--- src/rtl/operand_fetch_stage.sv ---
// Decode / operand-fetch stage: register-file addressing, MEM/WB forwarding,
// load-use and EX hazard stalls, and a registered ID/EX bundle with valid/ready.
module operand_fetch_stage #(
  parameter int unsigned DW  = 32,
  parameter int unsigned SCW = 16
) (
  input  logic           clk,
  input  logic           reset,
  input  logic           in_valid,
  output logic           in_ready,
  input  logic [DW-1:0]  in_instr,
  input  logic [DW-1:0]  in_pc,
  output logic [4:0]     rs,
  output logic [4:0]     rt,
  input  logic [DW-1:0]  ReadData1,
  input  logic [DW-1:0]  ReadData2,
  input  logic           ex_regwrite,
  input  logic [4:0]     ex_rd,
  input  logic           mem_regwrite,
  input  logic           mem_memread,
  input  logic [4:0]     mem_rd,
  input  logic [DW-1:0]  mem_result,
  input  logic           wb_regwrite,
  input  logic [4:0]     wb_rd,
  input  logic [DW-1:0]  wb_result,
  input  logic           flush,
  output logic           out_valid,
  input  logic           out_ready,
  output logic [DW-1:0]  out_pc,
  output logic [DW-1:0]  out_opA,
  output logic [DW-1:0]  out_opB,
  output logic [DW-1:0]  out_imm,
  output logic [4:0]     out_dest,
  output logic [5:0]     out_opcode,
  output logic [5:0]     out_funct,
  output logic [4:0]     out_shamt,
  output logic [SCW-1:0] stall_count
);

  localparam logic [0:0] ST_RUN    = 1'b0;
  localparam logic [0:0] ST_HAZARD = 1'b1;

  logic [0:0]     r_state;
  logic           r_valid;
  logic [DW-1:0]  r_pc, r_opa, r_opb, r_imm;
  logic [4:0]     r_dest, r_shamt;
  logic [5:0]     r_opcode, r_funct;
  logic [SCW-1:0] r_stall_count;

  logic [0:0]     w_state_nxt;
  logic           w_valid_nxt;
  logic [DW-1:0]  w_pc_nxt, w_opa_nxt, w_opb_nxt, w_imm_nxt;
  logic [4:0]     w_dest_nxt, w_shamt_nxt;
  logic [5:0]     w_opcode_nxt, w_funct_nxt;
  logic [SCW-1:0] w_stall_count_nxt;

  logic [5:0]     w_opcode;
  logic           w_uses_rs, w_uses_rt;
  logic [4:0]     w_dest;
  logic [DW-1:0]  w_imm, w_opa, w_opb;
  logic           w_hazard, w_adv, w_accept;

  assign w_opcode = in_instr[31:26];
  assign rs       = in_instr[25:21];
  assign rt       = in_instr[20:16];

  // Operand usage, destination and immediate extension from the opcode.
  always_comb begin
    w_uses_rs = 1'b1;
    w_uses_rt = 1'b0;
    w_dest    = rt;
    w_imm     = {{(DW-16){in_instr[15]}}, in_instr[15:0]};
    case (w_opcode)
      6'h02, 6'h03, 6'h0F: w_uses_rs = 1'b0;
      default:             w_uses_rs = 1'b1;
    endcase
    case (w_opcode)
      6'h00, 6'h04, 6'h05, 6'h28, 6'h2B: w_uses_rt = 1'b1;
      default:                           w_uses_rt = 1'b0;
    endcase
    case (w_opcode)
      6'h00:                             w_dest = in_instr[15:11];
      6'h03:                             w_dest = 5'd31;
      6'h01, 6'h02, 6'h04, 6'h05, 6'h06, 6'h07,
      6'h28, 6'h29, 6'h2B:               w_dest = 5'd0;
      default:                           w_dest = rt;
    endcase
    case (w_opcode)
      6'h0C, 6'h0D, 6'h0E: w_imm = {{(DW-16){1'b0}}, in_instr[15:0]};
      default:             w_imm = {{(DW-16){in_instr[15]}}, in_instr[15:0]};
    endcase
  end

  function automatic logic [DW-1:0] f_fwd(
    input logic [4:0]    src,
    input logic [DW-1:0] rdata,
    input logic          m_we,
    input logic          m_rd_load,
    input logic [4:0]    m_rd,
    input logic [DW-1:0] m_res,
    input logic          w_we,
    input logic [4:0]    w_rd,
    input logic [DW-1:0] w_res
  );
    if (src == 5'd0)                          return '0;
    else if (m_we && !m_rd_load && m_rd == src) return m_res;
    else if (w_we && w_rd == src)             return w_res;
    else                                      return rdata;
  endfunction

  function automatic logic f_hit(
    input logic [4:0] src,
    input logic       used,
    input logic       e_we,
    input logic [4:0] e_rd,
    input logic       m_we,
    input logic       m_rd_load,
    input logic [4:0] m_rd
  );
    return used && (src != 5'd0) &&
           ((e_we && e_rd == src) || (m_we && m_rd_load && m_rd == src));
  endfunction

  assign w_opa = f_fwd(rs, ReadData1, mem_regwrite, mem_memread, mem_rd, mem_result,
                       wb_regwrite, wb_rd, wb_result);
  assign w_opb = f_fwd(rt, ReadData2, mem_regwrite, mem_memread, mem_rd, mem_result,
                       wb_regwrite, wb_rd, wb_result);

  assign w_hazard = in_valid &&
                    (f_hit(rs, w_uses_rs, ex_regwrite, ex_rd, mem_regwrite, mem_memread, mem_rd) ||
                     f_hit(rt, w_uses_rt, ex_regwrite, ex_rd, mem_regwrite, mem_memread, mem_rd));
  assign w_adv    = !r_valid || out_ready;
  assign in_ready = !reset && (flush || (w_adv && !w_hazard));
  assign w_accept = in_valid && in_ready;

  // Next-state: flush wins, then advance (load or bubble), otherwise hold.
  always_comb begin
    w_state_nxt       = r_state;
    w_valid_nxt       = r_valid;
    w_pc_nxt          = r_pc;
    w_opa_nxt         = r_opa;
    w_opb_nxt         = r_opb;
    w_imm_nxt         = r_imm;
    w_dest_nxt        = r_dest;
    w_opcode_nxt      = r_opcode;
    w_funct_nxt       = r_funct;
    w_shamt_nxt       = r_shamt;
    w_stall_count_nxt = r_stall_count;
    if (flush) begin
      w_valid_nxt = 1'b0;
      w_state_nxt = ST_RUN;
    end else if (w_adv) begin
      if (w_accept) begin
        w_valid_nxt  = 1'b1;
        w_pc_nxt     = in_pc;
        w_opa_nxt    = w_opa;
        w_opb_nxt    = w_opb;
        w_imm_nxt    = w_imm;
        w_dest_nxt   = w_dest;
        w_opcode_nxt = w_opcode;
        w_funct_nxt  = in_instr[5:0];
        w_shamt_nxt  = in_instr[10:6];
      end else begin
        w_valid_nxt = 1'b0;
      end
      if (w_hazard) begin
        w_state_nxt = ST_HAZARD;
        if (r_stall_count != {SCW{1'b1}})
          w_stall_count_nxt = r_stall_count + SCW'(1);
      end else begin
        w_state_nxt = ST_RUN;
      end
    end else if (!w_hazard) begin
      w_state_nxt = ST_RUN;
    end
  end

  always_ff @(posedge clk) begin
    if (reset) begin
      r_state       <= ST_RUN;
      r_valid       <= 1'b0;
      r_pc          <= '0;
      r_opa         <= '0;
      r_opb         <= '0;
      r_imm         <= '0;
      r_dest        <= '0;
      r_opcode      <= '0;
      r_funct       <= '0;
      r_shamt       <= '0;
      r_stall_count <= '0;
    end else begin
      r_state       <= w_state_nxt;
      r_valid       <= w_valid_nxt;
      r_pc          <= w_pc_nxt;
      r_opa         <= w_opa_nxt;
      r_opb         <= w_opb_nxt;
      r_imm         <= w_imm_nxt;
      r_dest        <= w_dest_nxt;
      r_opcode      <= w_opcode_nxt;
      r_funct       <= w_funct_nxt;
      r_shamt       <= w_shamt_nxt;
      r_stall_count <= w_stall_count_nxt;
    end
  end

  assign out_valid   = r_valid;
  assign out_pc      = r_pc;
  assign out_opA     = r_opa;
  assign out_opB     = r_opb;
  assign out_imm     = r_imm;
  assign out_dest    = r_dest;
  assign out_opcode  = r_opcode;
  assign out_funct   = r_funct;
  assign out_shamt   = r_shamt;
  assign stall_count = r_stall_count;

endmodule
--- config.mk ---
export PLATFORM = asap7
export DESIGN_NAME = operand_fetch_stage
export DESIGN_NICKNAME = d
export VERILOG_FILES = /design/src/rtl/operand_fetch_stage.sv
export SDC_FILE = /design/constraint.sdc
export NUM_CORES = 1
export LEC_CHECK = 0
export ABC_AREA = 1
export ABC_CLOCK_PERIOD_IN_PS = 230
export CAP_MARGIN = 0
export CORE_ASPECT_RATIO = 0.6
export CORE_MARGIN = 1.5
export CORE_UTILIZATION = 58
export CORNER = BC
export CTS_CLUSTER_SIZE = 20
export DETAILED_ROUTE_END_ITERATION = 10
export DONT_BUFFER_PORTS = 1
export PLACE_DENSITY = 0.79
export REMOVE_ABC_BUFFERS = 1
export SETUP_SLACK_MARGIN = 15.0
export SYNTH_ARGS = -nofsm -noshare
export SYNTH_HDL_FRONTEND = slang
export SYNTH_SLANG_ARGS = --single-unit
--- constraint.sdc ---
# times in ps, capacitances in fF
create_clock -name clk -period 230 [get_ports clk]
set_input_delay 34.5 -clock clk [delete_from_list [all_inputs] [get_ports clk]]
set_output_delay 34.5 -clock clk [all_outputs]
set_load 1 [all_outputs]
==> metrics.csv, run 1 <==
stage,metric,value,unit
run_status,status,"complete, no violations",
synth,cell taking the most area after synthesis,DFFHQNx1,
synth,Post-synth ARST share,0,%
floorplanning,Rows,45,
power_and_ir_drop,Clock Power Share,42.5,%
synth,sequential share of the synthesized area,27.5,%
clock_tree,Clock Latency Late Sink,63,ps
sta,final worst slack,6.11,ps
synth,Post-Synthesis Cells,1321,
sta,relative slew slack,11.2,%
synth,Seq cells post-synth,141,
route,DR WL/cell,2.66,µm
min_path,hold path start,reset,
sta,"Setup violations, final",0,
finish,most frequent cells in the layout,"231 x INVx1, 226 x BUFx2, 209 x NAND2x1",
route,Routed WL,4330,µm
sta,Tcrit/Tclk final,97.3,%
power_and_ir_drop,NetSw,0.000737,W
setup_path,WP data required,279,ps
global_routing,vias in the first global route,11176,
clock_tree,root buffer cell,BUFx4,
route,drt via density,7.61,
setup_path,max incr delay on CP,41,ps
placement,placed cells,1361,
setup_path,CP startpoint kind,flip-flop,
setup_path,R2R cell count,12,
power_and_ir_drop,switching share of power,28.5,%
sta,"Min Clock Period, post-route",224,ps
floorplanning,Die Ht,15.4,µm
clock_tree,clock sink total,141,
power_and_ir_drop,Max VDD drop,9.04,mV
power_and_ir_drop,pwr dens,14900,mW/mm²
sta,Max Freq,4470,MHz
setup_path,R2R setup slack,6,ps
min_path,Worst Hold Path EP,out_imm[13],
power_and_ir_drop,Seq pwr share,37.7,%
sta,final setup skew,3.87,ps
placement,Detail Placement HPWL,3010,µm
power_and_ir_drop,Logic pwr share,19.9,%
placement,gpl congestion,0.573,
sta,Hold Fails Final Rpt,0,
setup_path,FF-to-FF End,stall_count[9],
finish,final-stage net count,1738,
sta,RSZ-0062 raised after global routing,yes,
setup_path,Crit. End Element,flip-flop,
route,DR iter-0 viols,220,
setup_path,CP Cell Sequence,NOR2x1 -> AND3x1 -> NAND2x1 -> NOR2x1 -> AND3x4 -> NAND2x2 -> NOR3x2 -> BUFx6f -> NAND3x2 -> BUFx6f -> NAND3x1 -> AOI21x1,
finish,Finished Layout Cells,1625,
floorplanning,I/O pin cnt,394,
synth,"Cell Area, Synth",149,µm²
sta,Worst Tran Pin Value,284,ps
clock_tree,CTS tree,built,
placement,DP Worst Slack,-0.713,ps
power_and_ir_drop,static leakage,117,nW
setup_path,slowest cell on the critical path,DFFHQNx1,
floorplanning,die area,366,µm²
route,Final ANT Viol Nets,0,
clock_tree,Worst-path clk slew,12,ps
finish,share of layout cells above drive strength 1,31.3,%
floorplanning,Starting Density,59.4,%
finish,P&R area growth vs syn,16.7,%
synth,unique cell type count in the Yosys netlist,32,
global_routing,GR Util All Layers,13.7,%
global_routing,first-pass GRT wire length,6290,µm
run,Max Cap Viol,0,
min_path,worst hold path type,in2reg,
power_and_ir_drop,cell-internal power,0.00185,W
synth,top cell type's share of synthesized area,27.5,%
setup_path,"critical path fanouts, max",4,
sta,Final Max Slew Viols,0,
synth,"top cells by area, synth","DFFHQNx1 28%, AOI21x1 14%, NAND2x1 12%",
placement,PortBufs,0,
setup_path,crit path kind,reg2reg,
finish,Ant. Diodes,0,
clock_tree,# H-tree levels,4,
synth,Most used DFF post-synth,DFFHQNx1,
global_routing,pin count of the biggest net entering global routing,94,
floorplanning,die width,23.7,µm
finish,"commonest non-fill, non-tap cell in the layout",INVx1,
floorplanning,core footprint,251,µm²
route,DRC,0,
setup_path,CP arrival,273,ps
route,drt first pass iters,4,
synth,Avg Inst Size Synth,0.113,µm²
min_path,Hold Path Depth,2,
global_routing,GRT overflow,0,
route,Via Count,12371,
setup_path,worst r2r src,stall_count[0],
clock_tree,cts bufs inserted,17,
synth,Yosys Warn Count,1,
clock_tree,Max Root-Sink Buffers,2,
==> synth_stat cells, types with 4 or more instances <==
master    instances
AND2x2           16
AND3x1           13
AO21x1           70
AO221x1           5
AOI21x1         174
BUFx2           101
BUFx3             6
BUFx4f            4
BUFx6f           16
DFFHQNx1        141
INVx1           232
INVx2             6
NAND2x1         211
NAND3x1          12
NOR2x1           60
NOR3x1            5
OA211x2          32
OA21x2           33
OAI21x1         134
XNOR2x2          18
XOR2x2           18
==> critical path: cells and delay by family (launching register included) <==
family                 cells  cell delay, ps
AO/OA/AOI/OAI              1               9
buffers and inverters      2              36
flip-flops                 1              41
AND/OR/NAND/NOR            9             120
==> metrics by stage <==
step / setup TNS [ps] / hold WS (ps) / instance area (µm²) / utilization, % / power [W]
2_1_floorplan: -49807 / 29.2 / 138 / - / 0.00137
3_3_place_gp: 0 / 31.5 / 150 / 59.8 / 0.00141
4_1_cts: 0 / -10.2 / 173 / 68.8 / 0.00258
6_report: 0 / 0.0911 / 174 / 69.3 / 0.00259
5_1_grt: -2.90 / -2.49 / 174 / 69.3 / 0.00264
3_5_place_dp: -1.53 / 30.9 / 150 / 59.8 / 0.00141
==> final cells by class <==
class / instances / area (µm²)
repair buffers: 310 / 26.0
inverters: 238 / 10.5
clock buffers: 22 / 4.99
clock inverters: 10 / 1.47
multi-input cells: 814 / 87.5
well taps: 90 / 2.62
fillers: 1114 / 77.1
flip-flops and latches: 141 / 41.1
==> per-layer routing <==
| metal | track usage [%] | wire (µm) |
|---|---|---|
| M7 | 0 | 0 |
| M2 | 27.2 | 1280 |
| M5 | 6.06 | 333 |
| M4 | 8.48 | 806 |
| M6 | 0 | 0 |
| M3 | 25.5 | 1910 |
==> sequential cells by signal (all words and copies together), names as in the netlist <==
signal / count
out_opB: 32
out_imm: 17
out_dest: 5
out_opA: 32
out_pc: 32
stall_count: 16
out_opcode: 6
out_valid: 1
==> worst max path at each step <==
stage | from | endpoint | slack, ps | cells after the start
after floorplan | out_valid | stall_count[14] | -582 | 6
after global placement | in_instr[22] | out_pc[21] | 3 | 12
after detailed placement | in_instr[31] | out_opA[9] | -0.7 | 12
after CTS | stall_count[0] | stall_count[10] | 9 | 12
after global routing | stall_count[0] | stall_count[9] | -2 | 12
final | stall_count[0] | stall_count[9] | 6 | 12
==> repair_timing <==
action	in CTS	in global routing
gates cloned	1	0
setup endpoints to repair	13	39
hold buffers	211	16
hold endpoints to repair	128	18
pin swaps	4	8
setup buffers	3	1
==> cell families (layout without fill, tap and decap cells) <==
kind of cell / Yosys count / count (layout) / share of synthesized area (%)
AOI/OAI and AO/OA: 449 / 449 / 33.5
xor gates and xnor gates: 36 / 36 / 3.87
buffers and inverters: 366 / 580 / 14.3
DFF: 141 / 141 / 27.5
and+or+nand+nor: 329 / 329 / 20.8
==> power groups by stage <==
stage,registers (W),clock network (W),logic (W)
4_1_cts,0.000975,0.00110,0.000500
2_1_floorplan,0.00100,0,0.000366
6_report,0.000975,0.00110,0.000515
3_5_place_dp,0.00100,0,0.000406
5_1_grt,0.000975,0.00113,0.000533
3_3_place_gp,0.00100,0,0.000403
Power figures use the tool's default switching activity.
==> inputs of run 2 (changes only) <==
--- a/config.mk
+++ b/config.mk
@@ -8,7 +8,7 @@
 export ABC_AREA = 1
 export ABC_CLOCK_PERIOD_IN_PS = 230
 export CAP_MARGIN = 0
-export CORE_ASPECT_RATIO = 0.6
+export CORE_ASPECT_RATIO = 1.5
 export CORE_MARGIN = 1.5
 export CORE_UTILIZATION = 58
 export CORNER = BC
==> metrics.csv, run 2 (same netlist as run 1, synthesis figures left out) <==
stage,metric,value,unit,change
route,drt first pass iters,4,,unchanged
sta,Final Max Slew Viols,0,,unchanged
run_status,status,"finished, violations left",,"was complete, no violations"
clock_tree,hold buffers post-CTS,253,,was 211
global_routing,GR Util All Layers,13.5,%,was 13.7%
clock_tree,Worst-path clk slew,14,ps,was 12 ps
clock_tree,cts bufs inserted,17,,unchanged
sta,relative slew slack,39.7,%,was 11.2%
route,DR iter-0 viols,172,,was 220
sta,Max Freq,4390,MHz,was 4470 MHz
route,DRC,0,,unchanged
sta,Min Hold Slack,-8.82,ps,was 0.0911 ps
setup_path,CP arrival,276,ps,was 273 ps
floorplanning,Rows,72,,was 45
setup_path,Crit. End Element,flip-flop,,unchanged
finish,share of layout cells above drive strength 1,32.8,%,was 31.3%
setup_path,CP startpoint kind,flip-flop,,unchanged
clock_tree,root buffer cell,BUFx4,,unchanged
global_routing,GRT overflow,0,,unchanged
route,Via Count,12083,,was 12371
clock_tree,# H-tree levels,4,,unchanged
setup_path,Top Family by Delay on Critical Path,simple AND/OR/NAND/NOR gates,,unchanged
sta,Hold Fails Final Rpt,9,,was 0
setup_path,crit path kind,reg2reg,,unchanged
sta,Tcrit/Tclk final,99.0,%,was 97.3%
sta,final worst slack,2.27,ps,was 6.11 ps
min_path,hold path start,reset,,unchanged
route,Final ANT Viol Nets,0,,unchanged
sta,"Setup violations, final",0,,unchanged
route,Routed WL,4170,µm,was 4330 µm
placement,DP Worst Slack,2.00,ps,was -0.713 ps
sta,Sum Neg Setup Slack,0,ps,unchanged
global_routing,vias in the first global route,11699,,was 11176
placement,gpl congestion,0.561,,was 0.573
setup_path,worst r2r src,stall_count[0],,unchanged
floorplanning,Die Ht,22.6,µm,was 15.4 µm
clock_tree,clock sink total,141,,unchanged
placement,PortBufs,0,,unchanged
clock_tree,Max Root-Sink Buffers,2,,unchanged
placement,Detail Placement HPWL,2910,µm,was 3010 µm
clock_tree,Clock Latency Late Sink,63,ps,about the same
floorplanning,Starting Density,58.8,%,was 59.4%
power_and_ir_drop,pwr dens,13900,mW/mm²,was 14900 mW/mm²
floorplanning,I/O pin cnt,394,,unchanged
setup_path,slowest cell on the critical path,DFFHQNx1,,unchanged
finish,Finished Cell Area,178,µm²,was 174 µm²
global_routing,first-pass GRT wire length,6200,µm,was 6290 µm
setup_path,Critical path origin,stall_count[0],,unchanged
floorplanning,die width,16.1,µm,was 23.7 µm
floorplanning,core footprint,254,µm²,was 251 µm²
finish,"commonest non-fill, non-tap cell in the layout",BUFx2,,was INVx1
min_path,worst hold path type,in2reg,,unchanged
global_routing,pin count of the biggest net entering global routing,93,,was 94
clock_tree,CTS tree,built,,unchanged
route,DR WL/cell,2.43,µm,was 2.66 µm
run,Max Cap Viol,0,,unchanged
setup_path,max incr delay on CP,42,ps,was 41 ps
sta,RSZ-0062 raised after global routing,yes,,unchanged
setup_path,WP data required,278,ps,was 279 ps
run_status,violated checks,hold timing,,
sta,Worst Tran Pin Value,193,ps,was 284 ps
setup_path,Worst Path Buf+Inv,2,,unchanged
sta,"Min Clock Period, post-route",228,ps,was 224 ps
floorplanning,die area,365,µm²,was 366 µm²
power_and_ir_drop,Max VDD drop,5.70,mV,was 9.04 mV
finish,Layout Utilization,70.2,%,was 69.3%
finish,P&R area growth vs syn,19.5,%,was 16.7%
setup_path,"critical path fanouts, max",6,,was 4
setup_path,CP Cell Sequence,NOR2x1 -> AND3x1 -> NAND2x1 -> NOR2x1 -> AND3x4 -> NAND2x2 -> NOR3x2 -> BUFx6f -> NAND3x2 -> BUFx6f -> NAND3x2 -> AOI21x1,,was NOR2x1 -> AND3x1 -> NAND2x1 -> NOR2x1 -> AND3x4 -> NAND2x2 -> NOR3x2 -> BUFx6f -> NAND3x2 -> BUFx6f -> NAND3x1 -> AOI21x1
finish,most frequent cells in the layout,"253 x BUFx2, 230 x INVx1, 207 x NAND2x1",,"was 231 x INVx1, 226 x BUFx2, 209 x NAND2x1"
finish,final-stage net count,1771,,was 1738
route,drt via density,7.06,,was 7.61
placement,"Cell Area, Placed",152,µm²,was 150 µm²
finish,Ant. Diodes,0,,unchanged
sta,final setup skew,3.40,ps,was 3.87 ps
power_and_ir_drop,static leakage,121,nW,was 117 nW
[run 2: cell type report]
cell class                 count  area (µm²)
multi-input combinational    814        87.5
tap                          144        4.20
fill                        1129        75.7
timing repair buffer         343        29.0
clock buffer                  22        4.34
inverter                     238        10.5
clock inverter                10        1.74
sequential                   141        41.1
[run 2: final timing paths]
kind | to | slack [ps] | cells after the start
min | out_opB[20] | -9 | 3
max reg2reg | stall_count[12] | 2 | 12
max | stall_count[12] | 2 | 12
min reg2reg | stall_count[13] | 38 | 1
[run 2: report_power, final]
group / internal (W) / switching [W]
registers: 0.000967 / 0.00000872
clock network: 0.000561 / 0.000435
logic: 0.000225 / 0.000283
total: 0.00175 / 0.000727
[run 2: layer usage]
metal / routed length [µm] / up-vias / track usage, % / part of all wire, %
M1: - / 4610 / - / -
M2: 1170 / 6246 / 22.9 / 28
M3: 2110 / 960 / 29.8 / 51
M4: 599 / 267 / 7.35 / 14
M5: 294 / 0 / 5.39 / 7.1
M6: 0 / 0 / 0 / 0
M7: 0 / - / 0 / 0
[run 2: metrics by stage]
stage,std cells,total power [W]
5_1_grt,1712,0.00254
3_5_place_dp,1416,0.00141
4_1_cts,1710,0.00248
2_1_floorplan,1193,0.00137
3_3_place_gp,1416,0.00140
6_report,1712,0.00248
[run 2: repair_timing]
| action | in CTS | in global routing |
|---|---|---|
| setup endpoints to repair | 16 | 44 |
| setup buffers | 9 | 2 |
| hold endpoints to repair | 130 | 9 |
| pin swaps | 7 | 15 |
[run 2: tightest hold or removal path: cells and delay by family]
family / cells / cell delay [ps]
AOI/OAI and AO/OA: 1 / 6
buffers and inverters: 2 / 24
==> inputs of run 3 (changes only) <==
--- a/config.mk
+++ b/config.mk
@@ -9,7 +9,6 @@
 export ABC_CLOCK_PERIOD_IN_PS = 230
 export CAP_MARGIN = 0
 export CORE_ASPECT_RATIO = 1.5
-export CORE_MARGIN = 1.5
 export CORE_UTILIZATION = 58
 export CORNER = BC
 export CTS_CLUSTER_SIZE = 20
==> metrics.csv, run 3 (same netlist as run 1, synthesis figures left out) <==
stage,metric,value,unit,change
setup_path,"critical path fanouts, max",5,,was 6
floorplanning,core footprint,254,µm²,unchanged
sta,final setup skew,3.39,ps,was 3.40 ps
power_and_ir_drop,Seq pwr share,39.0,%,was 39.3%
global_routing,vias in the first global route,11115,,was 11699
setup_path,max incr delay on CP,40,ps,was 42 ps
setup_path,CP startpoint kind,flip-flop,,unchanged
route,DRC,0,,unchanged
finish,share of layout cells above drive strength 1,31.8,%,was 32.8%
power_and_ir_drop,static leakage,118,nW,was 121 nW
power_and_ir_drop,NetSw,0.000691,W,was 0.000727 W
finish,Layout Utilization,69.2,%,was 70.2%
floorplanning,die area,327,µm²,was 365 µm²
route,drt first pass iters,4,,unchanged
finish,"commonest non-fill, non-tap cell in the layout",BUFx2,,unchanged
sta,Tcrit/Tclk final,99.7,%,was 99.0%
min_path,Hold Path Depth,2,,was 3
setup_path,most frequent cell on the critical path,NAND2x1,,
floorplanning,Die Ht,21.6,µm,was 22.6 µm
setup_path,slowest cell on the critical path,DFFHQNx1,,unchanged
setup_path,worst r2r src,stall_count[1],,was stall_count[0]
floorplanning,Rows,72,,unchanged
finish,final-stage net count,1751,,was 1771
clock_tree,Worst-path clk slew,12,ps,was 14 ps
setup_path,Worst Path Buf+Inv,1,,was 2
sta,relative slew slack,35.0,%,was 39.7%
setup_path,crit path kind,reg2reg,,unchanged
floorplanning,Starting Density,58.8,%,unchanged
power_and_ir_drop,Max VDD drop,5.57,mV,was 5.70 mV
setup_path,Crit. End Element,flip-flop,,unchanged
sta,Max Freq,4360,MHz,was 4390 MHz
min_path,worst hold path type,in2reg,,unchanged
power_and_ir_drop,Logic pwr share,19.5,%,was 20.5%
sta,Final Max Slew Viols,0,,unchanged
run_status,violated checks,hold timing,,unchanged
placement,PortBufs,0,,unchanged
power_and_ir_drop,switching share of power,27.6,%,was 29.3%
run_status,status,"finished, violations left",,unchanged
setup_path,Top Family by Delay on Critical Path,simple AND/OR/NAND/NOR gates,,unchanged
power_and_ir_drop,Clock Power Share,41.5,%,was 40.2%
global_routing,first-pass GRT wire length,5540,µm,was 6200 µm
finish,most frequent cells in the layout,"243 x BUFx2, 230 x INVx1, 209 x NAND2x1",,"was 253 x BUFx2, 230 x INVx1, 207 x NAND2x1"
setup_path,CP arrival,277,ps,was 276 ps
setup_path,R2R setup slack,0.6,ps,was 2 ps
clock_tree,Clock Latency Late Sink,63,ps,about the same
setup_path,WP data required,278,ps,about the same
sta,RSZ-0062 raised after global routing,yes,,unchanged
sta,"Min Clock Period, post-route",229,ps,was 228 ps
placement,gpl congestion,0.574,,was 0.561
run,Max Cap Viol,0,,unchanged
route,Final ANT Viol Nets,0,,unchanged
setup_path,CP Cell Sequence,NOR2x1 -> AND3x1 -> NAND2x1 -> NOR2x1 -> AND3x4 -> NAND2x2 -> NOR3x2 -> NAND2x1 -> OAI21x1 -> BUFx3 -> NAND2x1 -> AOI21x1,,was NOR2x1 -> AND3x1 -> NAND2x1 -> NOR2x1 -> AND3x4 -> NAND2x2 -> NOR3x2 -> BUFx6f -> NAND3x2 -> BUFx6f -> NAND3x2 -> AOI21x1
placement,Detail Placement HPWL,2660,µm,was 2910 µm
route,DR WL/cell,2.27,µm,was 2.43 µm
global_routing,pin count of the biggest net entering global routing,137,,was 93
sta,Hold Fails Final Rpt,1,,was 9
clock_tree,CTS tree,built,,unchanged
clock_tree,root buffer cell,BUFx4,,unchanged
route,DR iter-0 viols,207,,was 172
global_routing,GR Util All Layers,13.3,%,was 13.5%
power_and_ir_drop,cell-internal power,0.00181,W,was 0.00175 W
route,Routed WL,3840,µm,was 4170 µm
sta,Min Hold Slack,-4.29,ps,was -8.82 ps
clock_tree,# H-tree levels,4,,unchanged
clock_tree,cts bufs inserted,17,,unchanged
route,drt via density,7.09,,was 7.06
floorplanning,die width,15.1,µm,was 16.1 µm
floorplanning,I/O pin cnt,394,,unchanged
route,Via Count,11990,,was 12083
min_path,Worst Hold Path EP,out_opcode[1],,was out_opB[20]
min_path,hold path start,reset,,unchanged
sta,Worst Tran Pin Value,208,ps,was 193 ps
clock_tree,clock sink total,141,,unchanged
finish,P&R area growth vs syn,17.7,%,was 19.5%
setup_path,R2R cell count,12,,unchanged
power_and_ir_drop,Tot Pwr,0.00250,W,was 0.00248 W
power_and_ir_drop,pwr dens,14200,mW/mm²,was 13900 mW/mm²
clock_tree,Max Root-Sink Buffers,2,,unchanged
global_routing,GRT overflow,0,,unchanged
setup_path,FF-to-FF End,stall_count[10],,was stall_count[12]
sta,"Setup violations, final",0,,unchanged
finish,Ant. Diodes,0,,unchanged
run 3: cell types whose count changed in the layout (fill, tap and decap cells not counted), moves of 2 or more:
cell,before,now
BUFx2,253,243
BUFx3,46,50
BUFx4f,3,0
BUFx6f,43,31
INVx3,1,4
NAND2x1,207,209
NAND2x2,6,4
run 3: metal layers:
| layer | global-route usage [%] | wire [µm] |
|---|---|---|
| M2 | 23.9 | 1080 |
| M3 | 29.1 | 1970 |
| M4 | 6.53 | 544 |
| M5 | 5.12 | 249 |
| M6 | 0 | 0 |
| M7 | 0.175 | 6 |
run 3: repair_timing:
item                       in CTS  in global routing
hold buffers                  189                 52
setup buffers                   5                  4
gates resized for setup         2                  5
hold endpoints to repair      132                 47
pin swaps                       9                 12
setup endpoints to repair      15                 55
run 3: layout make-up:
cell class	count	area (µm²)
inverter	238	10.5
clock inverter	9	1.04
fill	1158	78.3
clock buffer	23	4.86
timing repair buffer	323	26.7
tap	144	4.20
sequential	141	41.1
multi-input combinational	814	87.4
run 3: power by group through the flow:
stage	combinational, W	clock, W	sequential (W)
2_1_floorplan	0.000366	0	0.00100
3_3_place_gp	0.000393	0	0.00100
3_5_place_dp	0.000397	0	0.00100
4_1_cts	0.000454	0.00104	0.000976
5_1_grt	0.000507	0.00107	0.000976
6_report	0.000488	0.00104	0.000976
run 3: worst max-delay path by stage:
stage,to,start,slack [ps],cells after the start
CTS,stall_count[9],stall_count[1],4,12
finish,stall_count[10],stall_count[1],0.6,12
global placement,out_pc[17],in_instr[31],2,12
detailed placement,out_imm[10],in_instr[31],0.6,14
global route,stall_count[10],stall_count[0],-8,12
floorplan,stall_count[14],out_valid,-582,6
run 3: per-stage QoR:
stage,cells,hold WS [ps],worst slack (ps),setup TNS [ps],instance area (µm²)
2_1_floorplan,1193,29.2,-582,-49807,138
3_3_place_gp,1410,31.2,2.22,0,151
3_5_place_dp,1410,31.3,0.565,0,151
4_1_cts,1636,-28.8,3.62,0,171
5_1_grt,1692,-1.84,-7.77,-29.7,176
6_report,1692,-4.29,0.612,0,176
